Note: the PDK is modified. The flow below ran on ASAP7 with modified .lib files, in which the cells' delays, pin capacitances and power were randomly rescaled. The results are therefore not those of the original ASAP7. The other PDK files (.lef, .gds, wire RC) are unchanged.

## config.mk

```make
export PLATFORM = asap7
export DESIGN_NAME = store_lane_steer
export DESIGN_NICKNAME = d
export VERILOG_FILES = /design/src/rtl/mem_bus_master_pkg.sv /design/src/rtl/mem_bus_master_store_lane_steer.sv
export SDC_FILE = /design/constraint.sdc
export NUM_CORES = 1
export LEC_CHECK = 0
export BUFFER_PORTS_ARGS = -buffer_cell BUFx3_ASAP7_75t_R
export CAP_MARGIN = 20
export CORE_UTILIZATION = 41
export CORNER = TC
export DETAILED_ROUTE_END_ITERATION = 12
export PLACE_DENSITY_LB_ADDON = 0.2
export SYNTH_ARGS = -nofsm -noshare
export SYNTH_HDL_FRONTEND = slang
export SYNTH_SLANG_ARGS = --single-unit
export TC_NLDM_LIB_FILES = /design/modified/asap7sc7p5t_AO_RVT_TT_nldm_211120.lib /design/modified/asap7sc7p5t_INVBUF_RVT_TT_nldm_220122.lib /design/modified/asap7sc7p5t_OA_RVT_TT_nldm_211120.lib /design/modified/asap7sc7p5t_SIMPLE_RVT_TT_nldm_211120.lib /design/modified/asap7sc7p5t_SEQ_RVT_TT_nldm_220123.lib
```

## constraint.sdc

```tcl
# times in ps, capacitances in fF
create_clock -name vclk -period 245
set_input_delay 24.5 -clock vclk [all_inputs]
set_output_delay 24.5 -clock vclk [all_outputs]
set_load 5 [all_outputs]
```

## src/rtl/mem_bus_master_pkg.sv

```systemverilog
// mem_bus_master_pkg: MIPS load/store opcodes, FSM state encoding and opcode class helpers
package mem_bus_master_pkg;
  localparam logic [5:0] OPCODE_LB  = 6'h20;
  localparam logic [5:0] OPCODE_LH  = 6'h21;
  localparam logic [5:0] OPCODE_LWL = 6'h22;
  localparam logic [5:0] OPCODE_LW  = 6'h23;
  localparam logic [5:0] OPCODE_LBU = 6'h24;
  localparam logic [5:0] OPCODE_LHU = 6'h25;
  localparam logic [5:0] OPCODE_LWR = 6'h26;
  localparam logic [5:0] OPCODE_SB  = 6'h28;
  localparam logic [5:0] OPCODE_SH  = 6'h29;
  localparam logic [5:0] OPCODE_SW  = 6'h2b;
  typedef logic [1:0] state_t;
  localparam state_t IDLE = 2'd0;
  localparam state_t BUS  = 2'd1;
  localparam state_t RESP = 2'd2;
  function automatic logic is_load(input logic [5:0] op);
    return op inside {OPCODE_LB, OPCODE_LBU, OPCODE_LH, OPCODE_LHU, OPCODE_LW, OPCODE_LWL, OPCODE_LWR};
  endfunction
  function automatic logic is_store(input logic [5:0] op);
    return op inside {OPCODE_SB, OPCODE_SH, OPCODE_SW};
  endfunction
endpackage

```

## src/rtl/mem_bus_master_store_lane_steer.sv

```systemverilog
// store_lane_steer: replicates store data across lanes and derives byte enables from opcode and address lsbs
module store_lane_steer
  import mem_bus_master_pkg::*;
(
  input  logic [5:0]  opcode,
  input  logic [1:0]  lsb,
  input  logic [31:0] wdata,
  output logic [31:0] writedata,
  output logic [3:0]  byteenable
);
  always_comb begin
    writedata  = opcode == OPCODE_SB ? {4{wdata[7:0]}} : opcode == OPCODE_SH ? {2{wdata[15:0]}} : wdata;
    byteenable = opcode == OPCODE_SB ? 4'b0001 << lsb : opcode == OPCODE_SH ? (lsb[1] ? 4'b1100 : 4'b0011) : 4'b1111;
  end
endmodule

```

## asap7_excerpts/config.mk

```make
# Some lines of asap7/config.mk
# A value set with ?= is a default, which the design's own settings replace.
export DONT_USE_CELLS          = *x1p*_ASAP7* *xp*_ASAP7*
export DONT_USE_CELLS          += SDF* ICG*
export IO_PLACER_H             ?= M4
export IO_PLACER_V             ?= M5
export MIN_ROUTING_LAYER       ?= M2
export MIN_CLK_ROUTING_LAYER   ?= M4
export MAX_ROUTING_LAYER       ?= M7
```

## asap7_excerpts/tech.lef

```lef
# Some lines of asap7/lef/asap7_tech_1x_201209.lef
LAYER M2
  TYPE ROUTING ;
  DIRECTION HORIZONTAL ;
  WIDTH 0.018 ;
  PITCH 0.045 0.036 ;
END M2
LAYER M3
  TYPE ROUTING ;
  DIRECTION VERTICAL ;
  PITCH 0.036 ;
  WIDTH 0.018 ;
END M3
LAYER M4
  TYPE ROUTING ;
  DIRECTION HORIZONTAL ;
  PITCH 0.048 ;
  WIDTH 0.024 ;
END M4
LAYER M5
  TYPE ROUTING ;
  DIRECTION VERTICAL ;
  PITCH 0.048 ;
  WIDTH 0.024 ;
END M5
LAYER M6
  TYPE ROUTING ;
  DIRECTION HORIZONTAL ;
  PITCH 0.064 ;
  WIDTH 0.032 ;
END M6
LAYER M7
  TYPE ROUTING ;
  DIRECTION VERTICAL ;
  PITCH 0.064 ;
  WIDTH 0.032 ;
  TYPE ROUTING ;
  DIRECTION VERTICAL ;
END M7
# Some lines of asap7/lef/asap7sc7p5t_28_R_1x_220121a.lef
SITE asap7sc7p5t
  CLASS CORE ;
  SIZE 0.054 BY 0.270 ;
END asap7sc7p5t
```

## asap7_excerpts/setRC.tcl

```tcl
# Some lines of asap7/setRC.tcl
# kohm/um and fF/um, for estimates until the routed wires are extracted.
set_layer_rc -layer M2 -resistance 4.62311E-02 -capacitance 1.84542E-01
set_layer_rc -layer M3 -resistance 3.63251E-02 -capacitance 1.53955E-01
set_layer_rc -layer M4 -resistance 2.03083E-02 -capacitance 1.89434E-01
set_layer_rc -layer M5 -resistance 1.93005E-02 -capacitance 1.71593E-01
set_layer_rc -layer M6 -resistance 1.18619E-02 -capacitance 1.76146E-01
set_layer_rc -layer M7 -resistance 1.25311E-02 -capacitance 1.47030E-01
set_wire_rc -signal -resistance 3.23151E-02 -capacitance 1.73323E-01
set_wire_rc -clock -resistance 5.13971E-02 -capacitance 1.44549E-01
```

## asap7_excerpts/modified/cells.lib

```liberty
/* modified .lib: these are not the original PDK's values */
/* An excerpt, not the whole library; the values are the modified ones that the flow read. It holds,
   for a selection of cell families, the type with the most total area after synthesis of the first
   run. Some cells of the worst setup path after layout of the first run are included. Some of that
   path's arcs have their delay table, with only the index points near the path's slews and loads.
   Of an arc's conditions, only those that set its delay on the path are kept. The other tables are
   samples, cut to their first index points. All files have the units and conditions of the first.
   Other cells, attributes and tables are omitted. */
/* /design/modified/asap7sc7p5t_AO_RVT_TT_nldm_211120.lib (modified) */
library (asap7sc7p5t_AO_RVT_TT_nldm_211120) {
  delay_model : table_lookup;
  capacitive_load_unit (1,ff);
  leakage_power_unit : "1pW";
  time_unit : "1ps";
  voltage_unit : "1V";
  input_threshold_pct_fall : 50;
  input_threshold_pct_rise : 50;
  nom_voltage : 0.7;
  output_threshold_pct_fall : 50;
  output_threshold_pct_rise : 50;
  slew_lower_threshold_pct_fall : 10;
  slew_lower_threshold_pct_rise : 10;
  slew_upper_threshold_pct_fall : 90;
  slew_upper_threshold_pct_rise : 90;
  lu_table_template (delay_template_7x7_x1) {
    variable_1 : input_net_transition;
    variable_2 : total_output_net_capacitance;
  }
  power_lut_template (power_template_7x7_x1) {
    variable_1 : input_transition_time;
    variable_2 : total_output_net_capacitance;
  }
  cell (AO21x1_ASAP7_75t_R) {
    area : 0.08748;
    leakage_power () {
      value : 161.373;
    }
    pin (Y) {
      direction : output;
      function : "(A1 * A2) + (B)";
      timing () {
        related_pin : "B";
        timing_sense : positive_unate;
        timing_type : combinational;
        when : "(!A1 * A2)";
        cell_fall (delay_template_7x7_x1) {
          index_1 ("5, 10, 20");
          index_2 ("0.72, 1.44");
          values ( \
            "22.4748, 25.7701", \
            "23.8231, 27.1187", \
            "26.5868, 29.8605" \
          );
        }
      }
      internal_power () {
        related_pin : "B";
        when : "(!A1 * !A2)";
        rise_power (power_template_7x7_x1) {
          index_1 ("5, 10, 20");
          index_2 ("0.72, 1.44");
          values ( \
            "0.110168, 0.114587", \
            "0.105634, 0.109803", \
            "0.101191, 0.104705" \
          );
        }
      }
    }
    pin (A1) {
      direction : input;
      capacitance : 0.378097;
    }
    pin (A2) {
      direction : input;
      capacitance : 0.387614;
    }
    pin (B) {
      direction : input;
      capacitance : 0.388101;
    }
  }
}
/* /design/modified/asap7sc7p5t_INVBUF_RVT_TT_nldm_220122.lib (modified) */
library (asap7sc7p5t_INVBUF_RVT_TT_nldm_211120) {
  lu_table_template (delay_template_7x7_x1) {
    variable_1 : input_net_transition;
    variable_2 : total_output_net_capacitance;
  }
  power_lut_template (power_template_7x7_x1) {
    variable_1 : input_transition_time;
    variable_2 : total_output_net_capacitance;
  }
  cell (BUFx12f_ASAP7_75t_R) {
    area : 0.26244;
    pin (Y) {
      direction : output;
      function : "A";
      timing () {
        related_pin : "A";
        timing_sense : positive_unate;
        timing_type : combinational;
        cell_rise (delay_template_7x7_x1) {
          index_1 ("5, 10, 20");
          index_2 ("5.76, 11.52, 23.04");
          values ( \
            "21.8681, 25.5963, 32.0715", \
            "24.4238, 28.1477, 34.6298", \
            "29.0794, 32.7853, 39.2721" \
          );
        }
      }
    }
    pin (A) {
      direction : input;
      capacitance : 2.36631;
    }
  }
  cell (BUFx3_ASAP7_75t_R) {
    area : 0.08748;
    leakage_power () {
      value : 306.954;
    }
    pin (Y) {
      direction : output;
      function : "A";
      internal_power () {
        related_pin : "A";
        rise_power (power_template_7x7_x1) {
          index_1 ("5, 10, 20");
          index_2 ("1.44, 2.88, 5.76");
          values ( \
            "0.434808, 0.453001, 0.472575", \
            "0.427611, 0.444135, 0.463544", \
            "0.415216, 0.42706, 0.438349" \
          );
        }
      }
    }
    pin (A) {
      direction : input;
      capacitance : 0.635886;
    }
  }
  cell (BUFx6f_ASAP7_75t_R) {
    area : 0.1458;
    pin (Y) {
      direction : output;
      function : "A";
      timing () {
        related_pin : "A";
        timing_sense : positive_unate;
        timing_type : combinational;
        cell_fall (delay_template_7x7_x1) {
          index_1 ("10, 20, 40, 80");
          index_2 ("2.88, 5.76, 11.52");
          values ( \
            "25.4676, 28.7081, 34.1332", \
            "30.615, 33.8096, 39.2352", \
            "39.2741, 42.6273, 48.2414", \
            "51.233, 54.8832, 60.7316" \
          );
        }
      }
    }
    pin (A) {
      direction : input;
      capacitance : 1.2149;
    }
  }
  cell (INVx1_ASAP7_75t_R) {
    area : 0.04374;
    leakage_power () {
      value : 58.321;
    }
    pin (Y) {
      direction : output;
      function : "!A";
    }
    pin (A) {
      direction : input;
      capacitance : 0.421551;
    }
  }
  cell (INVx3_ASAP7_75t_R) {
    area : 0.0729;
    pin (Y) {
      direction : output;
      function : "!A";
      timing () {
        related_pin : "A";
        timing_sense : negative_unate;
        timing_type : combinational;
        cell_fall (delay_template_7x7_x1) {
          index_1 ("5, 10");
          index_2 ("1.44, 2.88");
          values ( \
            "4.42185, 5.81273", \
            "5.65895, 7.34415" \
          );
        }
      }
    }
    pin (A) {
      direction : input;
      capacitance : 1.20146;
    }
  }
}
/* /design/modified/asap7sc7p5t_OA_RVT_TT_nldm_211120.lib (modified) */
library (asap7sc7p5t_OA_RVT_TT_nldm_211120) {
  lu_table_template (delay_template_7x7_x1) {
    variable_1 : input_net_transition;
    variable_2 : total_output_net_capacitance;
  }
  cell (OA21x2_ASAP7_75t_R) {
    area : 0.10206;
    leakage_power () {
      value : 216.943;
    }
    pin (Y) {
      direction : output;
      function : "(A1 * B) + (A2 * B)";
      timing () {
        related_pin : "A2";
        timing_sense : positive_unate;
        timing_type : combinational;
        cell_fall (delay_template_7x7_x1) {
          index_1 ("20, 40");
          index_2 ("1.44, 2.88");
          values ( \
            "29.9592, 33.6302", \
            "36.3389, 40.0311" \
          );
        }
      }
    }
    pin (A1) {
      direction : input;
      capacitance : 0.399372;
    }
    pin (A2) {
      direction : input;
      capacitance : 0.421122;
    }
    pin (B) {
      direction : input;
      capacitance : 0.412311;
    }
  }
}
/* /design/modified/asap7sc7p5t_SIMPLE_RVT_TT_nldm_211120.lib (modified) */
library (asap7sc7p5t_SIMPLE_RVT_TT_nldm_211120) {
  lu_table_template (delay_template_7x7_x1) {
    variable_1 : input_net_transition;
    variable_2 : total_output_net_capacitance;
  }
  power_lut_template (power_template_7x7_x1) {
    variable_1 : input_transition_time;
    variable_2 : total_output_net_capacitance;
  }
  cell (AND2x2_ASAP7_75t_R) {
    area : 0.08748;
    leakage_power () {
      value : 133.31;
    }
    pin (Y) {
      direction : output;
      function : "(A * B)";
      timing () {
        related_pin : "A";
        timing_sense : positive_unate;
        timing_type : combinational;
        cell_rise (delay_template_7x7_x1) {
          index_1 ("5, 10, 20");
          index_2 ("1.44, 2.88, 5.76");
          values ( \
            "17.4632, 20.6834, 26.2782", \
            "18.5518, 21.7623, 27.3786", \
            "20.6265, 23.8314, 29.4335" \
          );
        }
      }
      internal_power () {
        related_pin : "B";
        rise_power (power_template_7x7_x1) {
          index_1 ("5, 10");
          index_2 ("1.44, 2.88, 5.76");
          values ( \
            "0.211867, 0.221459, 0.231281", \
            "0.207775, 0.217262, 0.227308" \
          );
        }
      }
    }
    pin (A) {
      direction : input;
      capacitance : 0.372161;
    }
    pin (B) {
      direction : input;
      capacitance : 0.405268;
    }
  }
  cell (NAND2x1_ASAP7_75t_R) {
    area : 0.08748;
    leakage_power () {
      value : 121.343;
    }
    pin (Y) {
      direction : output;
      function : "(!A) + (!B)";
      timing () {
        related_pin : "A";
        timing_sense : negative_unate;
        timing_type : combinational;
        cell_rise (delay_template_7x7_x1) {
          index_1 ("5, 10, 20");
          index_2 ("0.72, 1.44, 2.88");
          values ( \
            "15.877, 20.4122, 29.2579", \
            "18.5015, 23.1856, 32.0018", \
            "24.0986, 28.6944, 37.6198" \
          );
        }
      }
    }
    pin (A) {
      direction : input;
      capacitance : 1.00008;
    }
    pin (B) {
      direction : input;
      capacitance : 1.00023;
    }
  }
  cell (NOR2x1_ASAP7_75t_R) {
    area : 0.08748;
    leakage_power () {
      value : 68.9328;
    }
    pin (Y) {
      direction : output;
      function : "(!A * !B)";
      timing () {
        related_pin : "A";
        timing_sense : negative_unate;
        timing_type : combinational;
        cell_rise (delay_template_7x7_x1) {
          index_1 ("5, 10");
          index_2 ("0.72, 1.44");
          values ( \
            "9.8759, 12.8614", \
            "11.4759, 14.4849" \
          );
        }
      }
    }
    pin (A) {
      direction : input;
      capacitance : 0.841142;
    }
    pin (B) {
      direction : input;
      capacitance : 0.854431;
    }
  }
  cell (OR5x1_ASAP7_75t_R) {
    area : 0.11664;
    leakage_power () {
      value : 69.1399;
    }
    pin (Y) {
      direction : output;
      function : "(A) + (B) + (C) + (D) + (E)";
      timing () {
        related_pin : "D";
        timing_sense : positive_unate;
        timing_type : combinational;
        cell_fall (delay_template_7x7_x1) {
          index_1 ("5, 10");
          index_2 ("1.44, 2.88");
          values ( \
            "49.7036, 57.0604", \
            "50.8733, 58.1997" \
          );
        }
      }
    }
    pin (A) {
      direction : input;
      capacitance : 0.506328;
    }
    pin (B) {
      direction : input;
      capacitance : 0.460274;
    }
    pin (C) {
      direction : input;
      capacitance : 0.458646;
    }
    pin (D) {
      direction : input;
      capacitance : 0.459263;
    }
    pin (E) {
      direction : input;
      capacitance : 0.495825;
    }
  }
}
```

# results with the modified .lib
# == Word level (Yosys, flattened, before mapping) ==
# Index checks and enable logic that the tools add are counted.
# totals
elab_cells,8
out_inout_bits,36
regBits,0
inputBits,40
# op_classes
mux,5
shift,1
eq_ne,2
# ops
cell,n
$mux 32,2
$eq 6x6->1 const B,2
$mux 4,3
$shl 1x2->4 const A,1

# == Logic depth before layout (Yosys ltp) ==
# Gate-level depths: netlist of the first run.
# logic_depth
ltp_word,3
depth_mapped,6
mapped_depth_nobuf,4

# == Worst setup path after synthesis of the first run ==
# No wires, ideal clock.
# synth_timing
path_kind,input port to output port
from,input opcode[3]
to,output byteenable[1]
arrival_ps,197.3
cell_stages,6
path_slack_ps,23.2
required_ps,220.5
cell_sequence,INVx1 -> OR5x1 -> BUFx6f -> BUFx6f -> AO21x1 -> BUFx3
# synth_via
elab_chain_len,3
# synth_rtl
item,line,source
start: declaration,mem_bus_master_store_lane_steer.sv:5,"input logic [5:0] opcode,"
$eq 6x6->1,mem_bus_master_store_lane_steer.sv:13,byteenable = opcode == OPCODE_SB ? 4'b0001 << lsb : opcode == OPCODE_SH ? (lsb[1] ? 4'b1100 : 4'b0011) : 4'b11 ...
$mux 4,mem_bus_master_store_lane_steer.sv:13,
$mux 4 *,mem_bus_master_store_lane_steer.sv:13,
end: declaration,mem_bus_master_store_lane_steer.sv:9,output logic [3:0] byteenable
# Every way passes the cells marked *; elsewhere a longest branch is shown, timed or not.

# == Final worst setup path of the first run ==
# layout_timing
from,input opcode[3]
to,output writedata[15]
# layout_via
elab_chain_len,2
# layout_rtl
item,line,source
$eq 6x6->1,mem_bus_master_store_lane_steer.sv:12,writedata = opcode == OPCODE_SB ? {4{wdata[7:0]}} : opcode == OPCODE_SH ? {2{wdata[15:0]}} : wdata;
$mux 32,mem_bus_master_store_lane_steer.sv:12,
end: declaration,mem_bus_master_store_lane_steer.sv:8,"output logic [31:0] writedata,"
# No other way between the ends.

# == Use of the excerpt's cells after synthesis of the first run ==
# synth_cells_by_type
cell_type,n,total_area_um2
AO21x1,36,3.149
AND2x2,25,2.187
BUFx3,25,2.187
BUFx6f,6,0.875
OA21x2,8,0.816
INVx1,4,0.175
OR5x1,1,0.117
NAND2x1,1,0.087
NOR2x1,1,0.087
types not in the excerpt (4),13,0.991
all cells,120,10.673

# == Slew, load and delay along the final worst setup path of the first run ==
# Loads are pin plus wire capacitance. Wire resistance can move a delay away from a plain table lookup.
# layout_launch
path_kind,input port to output port
port_arrival_ps,24.5
# layout_path_arcs
cell_type,arc,edge_in_out,input_wire_delay_ps,in_slew_ps,load_cap_fF,cell_delay_ps,t_out_ps
BUFx12f,A -> Y,rise -> rise,0.2,0.7,2.07,17.3,42.0
INVx3,A -> Y,rise -> fall,0.3,9.1,0.55,4.4,46.7
OR5x1,D -> Y,fall -> fall,0.0,3.7,2.22,53.3,100.1
BUFx6f,A -> Y,fall -> fall,0.1,27.9,8.00,39.1,139.3
OA21x2,A2 -> Y,fall -> fall,0.6,21.5,0.45,27.9,167.8
AO21x1,B -> Y,fall -> fall,0.0,9.2,1.43,26.8,194.6
BUFx6f,A -> Y,fall -> fall,0.2,15.9,5.22,30.9,225.7
# layout_path_end
arrival_ps,226.1
required_ps,220.5
path_slack_ps,-5.6

# results with the modified .lib
==> flow_summary.toml, run 1 <==
[floorplan]
core_um2 = 24.7
ioPinCount = 76
die_h_um = 7.10
die_x_um = 7.10
die_area_um2 = 50.4
rows = 18
initial_core_util_pct = 43.3

[setup_path]
worstPathRequired_ps = 221
critPathMaxStageDelay_ps = 53
cp-end-kind = "output pin"
crit_type = "input pin to output pin"
worstPathArrival_ps = 226
path_cells = "BUFx12f -> INVx3 -> OR5x1 -> BUFx6f -> OA21x2 -> AO21x1 -> BUFx6f"
crit_path_frequent_cell = "BUFx6f"
slowest_stage = "OR5x1"
critPathMaxFanout = 14
cp-start-kind = "input pin"

[power]
switching_power_uw = 30.7
pwr-share-clk_pct = 0
swShare_pct = 34.5
p_per_area_mw_per_mm2 = 5730
p_int_uw = 58.2
seq_power_share_pct = 0
peakVddDrop_mv = 1.76
comb_power_share_pct = 100.0
p_leak_uw = 0.0225

[clocking]
hold_buffers = 0
postCtsSetupBuffers = 0

[timing]
fmax_mhz = 3990
post-route-period-util_pct = 102
setup-violations-final = 17
final-hold-violation-count = 0
worst_slack_ps = -5.64
worst_pin_slew_ps = 53.9
fin_crit_ps = 251
slew_headroom_pct = 83.2
fin_tns_setup_ps = -43.7
rsz0062_at_grt = "true"
slew_viol_final = 0

[finish]
design.seq.count = 0
num_antenna_cells = 0
regArea_um2 = 0
layout.cells.non_filler = 193
area_growth_pct = 45.5
finalNetCount = 199
post-route-util_pct = 62.9
drive_gt1_share_pct = 73.2
nClkBuffers = 0

[yosys]
synth_area_per_cell_um2 = 0.0889
yosysTopAreaCellShare_pct = 29.5
synthTopCellsByCount = "AO21x1, AND2x2, BUFx3, BUFx2, OA21x2"
synth_cell_types = 13
synth.largest_area_cell = "AO21x1"
post-synth-top-count-cell = "AO21x1"
syn_area_um2 = 10.7
postSynthCellCount = 120
ys_seq_area_share_pct = 0
synth_fp_nets = 160
synth_area_leaders = "AO21x1, AND2x2, BUFx3, BUFx6f, OA21x2"
yosys_warnings = 1

[min_path]
hold_end = "writedata[6]"
holdPathStages = 2
hold_path.class = "input pin to output pin"
hold_start = "wdata[6]"

[global_routing]
grt_max_degree = 19
grt_usage_pct = 6.85
grt_pass1_vias = 1112
grt_pass1_wl_um = 457
overflow = 0

[job]
maxCapViolations = 0

[place]
gp_congestion = 0.498
numPortBuffers = 76
post-dp-hpwl_um = 240
numPlacedInstances = 192

[routing]
route.detailed.drc = 0
routedWlPerCell_um = 1.50
m3_wirelength_um = 127
routed_via_density = 5.46
firstDrtPassIters = 2
first_iter_violations = 15
wirelength_m2_um = 92
vias = 1053
wl_m4_um = 37
routed_wl_um = 290
ant_nets = 0

[outcome]
status = "finished, violations left"
violations = "negative setup slack"
worst max-delay path, delay by kind of cell:
| kind | cells | cell delay, ps |
|---|---|---|
| AO/OA/AOI/OAI | 2 | 55 |
| buffers and inverters | 4 | 92 |
| AND/OR/NAND/NOR | 1 | 53 |
power groups by stage:
| stage | Clock (µW) | Sequential [µW] | Combinational (µW) |
|---|---|---|---|
| final | 0 | 0 | 89.0 |
| after global routing | 0 | 0 | 91.2 |
| after CTS | 0 | 0 | 89.4 |
| after detailed placement | 0 | 0 | 83.4 |
| after global placement | 0 | 0 | 82.9 |
| after floorplan | 0 | 0 | 58.0 |
worst max path at each step:
stage	start	end	slack, ps	cells past startpoint
after floorplan	opcode[3]	byteenable[1]	23	6
after global placement	opcode[3]	writedata[13]	-9	7
after detailed placement	opcode[3]	writedata[9]	-11	7
after CTS	opcode[3]	writedata[9]	-6	7
after global routing	opcode[3]	writedata[9]	-12	7
final	opcode[3]	writedata[15]	-6	7
final cells by class:
class / count / area [µm²]
tap: 36 / 1.05
inverter: 5 / 0.262
timing repair buffer: 78 / 7.57
fill: 173 / 9.14
multi-input combinational: 74 / 6.65
logic make-up (layout without fill, tap and decap cells):
logic type	count (synthesis)	in the layout	share of synthesized area (%)
compound gates	44	44	37.2
simple gates	30	30	25.1
buf+inv	46	83	37.7
cells in the final DEF (no fill, tap or decap):
master | Yosys | layout
BUFx3 | 25 | 66
AO21x1 | 36 | 36
AND2x2 | 25 | 25
BUFx6f | 6 | 10
OA21x2 | 8 | 8
INVx1 | 4 | 3
INVx2 | 1 | 1
NOR2x1 | 1 | 1
AND4x2 | 1 | 1
INVx3 | 0 | 1
OR5x1 | 1 | 1
OR2x2 | 1 | 1
NAND2x1 | 1 | 1
BUFx2 | 10 | 1
BUFx12f | 0 | 1
repair_timing:
| action | 4_1_cts | 5_1_grt |
|---|---|---|
| cloned | 1 | 0 |
| endpoints found under the setup margin | 8 | 22 |
| pin swaps | 0 | 0 |
| resized for setup | 14 | 1 |
metrics by stage:
| step | cell area, µm² | power, µW | hold slack (ps) | setup slack [ps] |
|---|---|---|---|---|
| after floorplan | 10.7 | 58.0 | 82.3 | 23.2 |
| after global placement | 14.7 | 82.9 | 103 | -9.17 |
| after detailed placement | 14.7 | 83.4 | 104 | -11.5 |
| after CTS | 15.5 | 89.4 | 104 | -6.03 |
| after global routing | 15.5 | 91.2 | 105 | -11.7 |
| final | 15.5 | 89.0 | 104 | -5.64 |
layer usage:
| layer | share of wire, % | vias to the layer above | GRT usage (%) |
|---|---|---|---|
| M2 | 32 | 488 | 13.0 |
| M6 | 0 | 0 | 0 |
| M1 | - | 437 | - |
| M4 | 13 | 41 | 3.51 |
| M3 | 44 | 87 | 13.2 |
| M5 | 11 | 0 | 4.01 |
| M7 | 0 | - | 0 |
Power figures use the tool's default switching activity.
==> run 2, diff against run 1 <==
--- a/config.mk
+++ b/config.mk
@@ -7,7 +7,7 @@
 export LEC_CHECK = 0
 export BUFFER_PORTS_ARGS = -buffer_cell BUFx3_ASAP7_75t_R
 export CAP_MARGIN = 20
-export CORE_UTILIZATION = 41
+export CORE_UTILIZATION = 37
 export CORNER = TC
 export DETAILED_ROUTE_END_ITERATION = 12
 export PLACE_DENSITY_LB_ADDON = 0.2
==> constraint.sdc (replaced) <==
# times in ps, capacitances in fF
create_clock -name vclk -period 230
set_input_delay 23 -clock vclk [all_inputs]
set_output_delay 23 -clock vclk [all_outputs]
set_load 5 [all_outputs]
# results with the modified .lib
==> flow_summary.toml, run 2 (same netlist as run 1, synthesis figures left out) <==
[finish]
final_common_cell = "BUFx3"
drive_gt1_share_pct = 74.1
nClkBuffers = 0
finalNetCount = 200
final_cell_mix = "BUFx3, AO21x1, AND2x2"
design_area_um2 = 16.7
num_antenna_cells = 0
layout.cells.non_filler = 196
design.seq.count = 0
regArea_um2 = 0
area_growth_pct = 56.1

[timing]
slew_viol_final = 0
holdWs_ps = 101
fin_crit_ps = 254
slew_headroom_pct = 84.9
setup-violations-final = 16
worst_pin_slew_ps = 48.3
worst_slack_ps = -23.6
fin_tns_setup_ps = -265
rsz0062_at_grt = "true"
post-route-period-util_pct = 110
fmax_mhz = 3940
final-hold-violation-count = 0

[floorplan]
die_area_um2 = 54.3
initial_core_util_pct = 39.3
rows = 19
core_um2 = 27.1
ioPinCount = 76
die_h_um = 7.37
die_x_um = 7.37

[routing]
routedWlPerCell_um = 1.49
vias = 1060
ant_nets = 0
routed_via_density = 5.41
routed_wl_um = 293
first_iter_violations = 5
firstDrtPassIters = 2
route.detailed.drc = 0

[place]
gp_congestion = 0.517
postPlaceCellArea_um2 = 14.9
post-dp-hpwl_um = 251
numPortBuffers = 76
numPlacedInstances = 195
dpl_worst_slack_ps = -27.3

[setup_path]
crit_type = "input pin to output pin"
path_buf_inv = 4
cp-end-kind = "output pin"
worstPathRequired_ps = 207
worstPathArrival_ps = 231
slowest_stage = "OR5x1"
cp_top_family = "buffers and inverters"
cp-start-kind = "input pin"
crit_path_frequent_cell = "BUFx6f"
critPathMaxStageDelay_ps = 59
critPathMaxFanout = 8
path_cells = "BUFx12f -> INVx3 -> OR5x1 -> BUFx6f -> OA21x2 -> AO21x1 -> BUFx6f"

[global_routing]
overflow = 0
grt_pass1_vias = 1125
grt_max_degree = 19
grt_pass1_wl_um = 458
grt_usage_pct = 6.45

[power]
peakVddDrop_mv = 1.96
p_leak_uw = 0.0261
p_per_area_mw_per_mm2 = 6110

[clocking]
hold_buffers = 0

[outcome]
violations = "negative setup slack"
status = "finished, violations left"

[min_path]
hold_path.class = "input pin to output pin"

[job]
maxCapViolations = 0
[run 2: changes by cell type in the layout (fill, tap and decap cells not counted), sizes merged]
| cell | before | now |
|---|---|---|
| BUF | 78 | 79 |
[run 2: timing repair]
item                                    in CTS  in global routing
gates cloned                                 1                  0
endpoints found under the setup margin       8                 28
setup buffers                                0                  0
resized for setup                           17                 16
pin swaps                                    0                  2
[run 2: metrics by stage]
| step | power (µW) | util [%] |
|---|---|---|
| 6_report | 102 | 61.4 |
| 5_1_grt | 104 | 61.4 |
| 4_1_cts | 96.0 | 58.3 |
| 3_5_place_dp | 89.3 | 55.0 |
| 3_3_place_gp | 88.7 | 55.0 |
| 2_1_floorplan | 61.7 | - |
[run 2: area by class of cell]
| class | instances | area, µm² |
|---|---|---|
| Multi-Input combinational cell | 74 | 6.65 |
| Inverter | 5 | 0.292 |
| Fill cell | 162 | 10.5 |
| Timing Repair Buffer | 79 | 8.62 |
| Tap cell | 38 | 1.11 |
[run 2: path summary, 6_finish.rpt]
path / startpoint / to / slack, ps / cells after the start
setup / recovery: opcode[5] / writedata[9] / -24 / 7
hold / removal: wdata[4] / writedata[4] / 101 / 2
[run 2: layer usage]
| layer | global-route usage (%) | wire length, µm |
|---|---|---|
| M7 | 0 | 0 |
| M6 | 0 | 0 |
| M5 | 3.10 | 23 |
| M4 | 4.23 | 45 |
| M3 | 13.0 | 131 |
| M2 | 11.3 | 92 |
[run 2: power by group]
group / switching [µW] / leakage (µW) / total (µW) / internal, µW
combinational: 33.5 / 0.0261 / 102 / 68.3
sequential: 0 / 0 / 0 / 0
clock: 0 / 0 / 0 / 0
==> run 3, diff against run 2 <==
--- a/config.mk
+++ b/config.mk
@@ -7,9 +7,10 @@
 export LEC_CHECK = 0
 export BUFFER_PORTS_ARGS = -buffer_cell BUFx3_ASAP7_75t_R
 export CAP_MARGIN = 20
-export CORE_UTILIZATION = 37
+export CORE_UTILIZATION = 45
 export CORNER = TC
 export DETAILED_ROUTE_END_ITERATION = 12
+export GPL_TIMING_DRIVEN = 0
 export PLACE_DENSITY_LB_ADDON = 0.2
 export SYNTH_ARGS = -nofsm -noshare
 export SYNTH_HDL_FRONTEND = slang
==> constraint.sdc (replaced) <==
# times in ps, capacitances in fF
create_clock -name vclk -period 320
set_input_delay 32 -clock vclk [all_inputs]
set_output_delay 32 -clock vclk [all_outputs]
set_load 5 [all_outputs]
# results with the modified .lib
==> flow_summary.toml, run 3 (same netlist as run 1, synthesis figures left out) <==
[outcome]
status = "complete, no violations"

[routing]
vias = 1209
routedWlPerCell_um = 1.33
routed_via_density = 5.26
first_iter_violations = 21
firstDrtPassIters = 4
route.detailed.drc = 0
routed_wl_um = 306
ant_nets = 0

[place]
numPortBuffers = 76
postPlaceCellArea_um2 = 18.3
gp_congestion = 0.522
post-dp-hpwl_um = 281

[power]
pwr-share-clk_pct = 0
swShare_pct = 31.9
comb_power_share_pct = 100.0
p_int_uw = 53.9
seq_power_share_pct = 0
peakVddDrop_mv = 1.53
p_per_area_mw_per_mm2 = 4320
p_leak_uw = 0.0285
switching_power_uw = 25.2

[setup_path]
critPathMaxFanout = 10
crit_type = "input pin to output pin"
crit_path_frequent_cell = "BUFx6f"
cp-end-kind = "output pin"
worstPathArrival_ps = 263
path_buf_inv = 6
cp_top_family = "buffers and inverters"
critPathMaxStageDelay_ps = 50
worstPathRequired_ps = 288
slowest_stage = "OR5x1"
cp-start-kind = "input pin"
path_cells = "BUFx3 -> INVx1 -> OR5x1 -> BUFx6f -> BUFx6f -> AO21x1 -> BUFx6f -> BUFx3"

[clocking]
ctsResizeCount = 0
postCtsSetupBuffers = 0
hold_buffers = 0

[floorplan]
die_area_um2 = 47.2
initial_core_util_pct = 48.4
core_um2 = 22.1
die_h_um = 6.87
die_x_um = 6.87
ioPinCount = 76
rows = 17

[finish]
nClkBuffers = 0
drive_gt1_share_pct = 78.1
design.seq.count = 0
num_antenna_cells = 0
design_area_um2 = 18.3
finalNetCount = 238
final_cell_mix = "BUFx3, AO21x1, AND2x2"
regArea_um2 = 0
final_common_cell = "BUFx3"
area_growth_pct = 71.6

[timing]
fmax_mhz = 3390
fin_tns_setup_ps = 0
worst_pin_slew_ps = 42.6
slew_headroom_pct = 86.7
post-route-period-util_pct = 92.2
slew_viol_final = 0
holdWs_ps = 143
rsz0062_at_grt = "false"
setup-violations-final = 0
final-hold-violation-count = 0
fin_crit_ps = 295

[min_path]
hold_start = "wdata[3]"
hold_path.class = "input pin to output pin"
hold_end = "writedata[3]"
holdPathStages = 3

[global_routing]
overflow = 0
grt_pass1_wl_um = 516
grt_pass1_vias = 1245
grt_max_degree = 11
grt_usage_pct = 7.96

[job]
maxCapViolations = 0
## run 3: changes by cell type in the layout (fill, tap and decap cells not counted), sizes merged
cell / before / now
BUF: 79 / 117
## run 3: worst max-delay path by stage
| stage | from | endpoint | slack, ps | depth (start not counted) |
|---|---|---|---|---|
| global route | opcode[3] | byteenable[0] | 18 | 8 |
| detailed placement | opcode[3] | byteenable[3] | 26 | 8 |
| floorplan | opcode[3] | byteenable[1] | 83 | 6 |
| global placement | opcode[3] | byteenable[3] | 28 | 8 |
| CTS | opcode[3] | byteenable[3] | 26 | 8 |
| finish | opcode[3] | byteenable[3] | 25 | 8 |
## run 3: power groups by stage
stage	registers (µW)	logic [µW]	clock network (µW)
final	0	79.1	0
after global routing	0	81.1	0
after CTS	0	79.5	0
after detailed placement	0	79.4	0
after global placement	0	78.7	0
after floorplan	0	44.4	0
## run 3: area by class of cell
class	count	area (µm²)
repair buffers	76	6.65
plain buffers	41	3.79
well taps	34	0.991
fillers	122	3.75
multi-input cells	74	6.65
inverters	5	0.233
## run 3: metrics by stage
stage	std cells	setup slack, ps	util [%]	total power [µW]
2_1_floorplan	120	83.2	-	44.4
3_3_place_gp	230	28.4	83.0	78.7
3_5_place_dp	230	26.0	83.0	79.4
4_1_cts	230	25.9	83.0	79.5
5_1_grt	230	18.3	83.0	81.1
6_report	230	24.8	83.0	79.1
## run 3: routing by layer
| layer | up-vias | global-route usage (%) | part of all wire, % | wire length, µm |
|---|---|---|---|---|
| M1 | 515 | - | - | - |
| M2 | 563 | 14.4 | 32 | 97 |
| M3 | 89 | 16.7 | 47 | 145 |
| M4 | 42 | 3.34 | 10 | 31 |
| M5 | 0 | 4.29 | 10 | 32 |
| M6 | 0 | 0 | 0 | 0 |
| M7 | - | 0 | 0 | 0 |
## run 3: worst min-delay path: stages
cell	delay (ps)
BUFx3	20
BUFx2	26
BUFx3	33
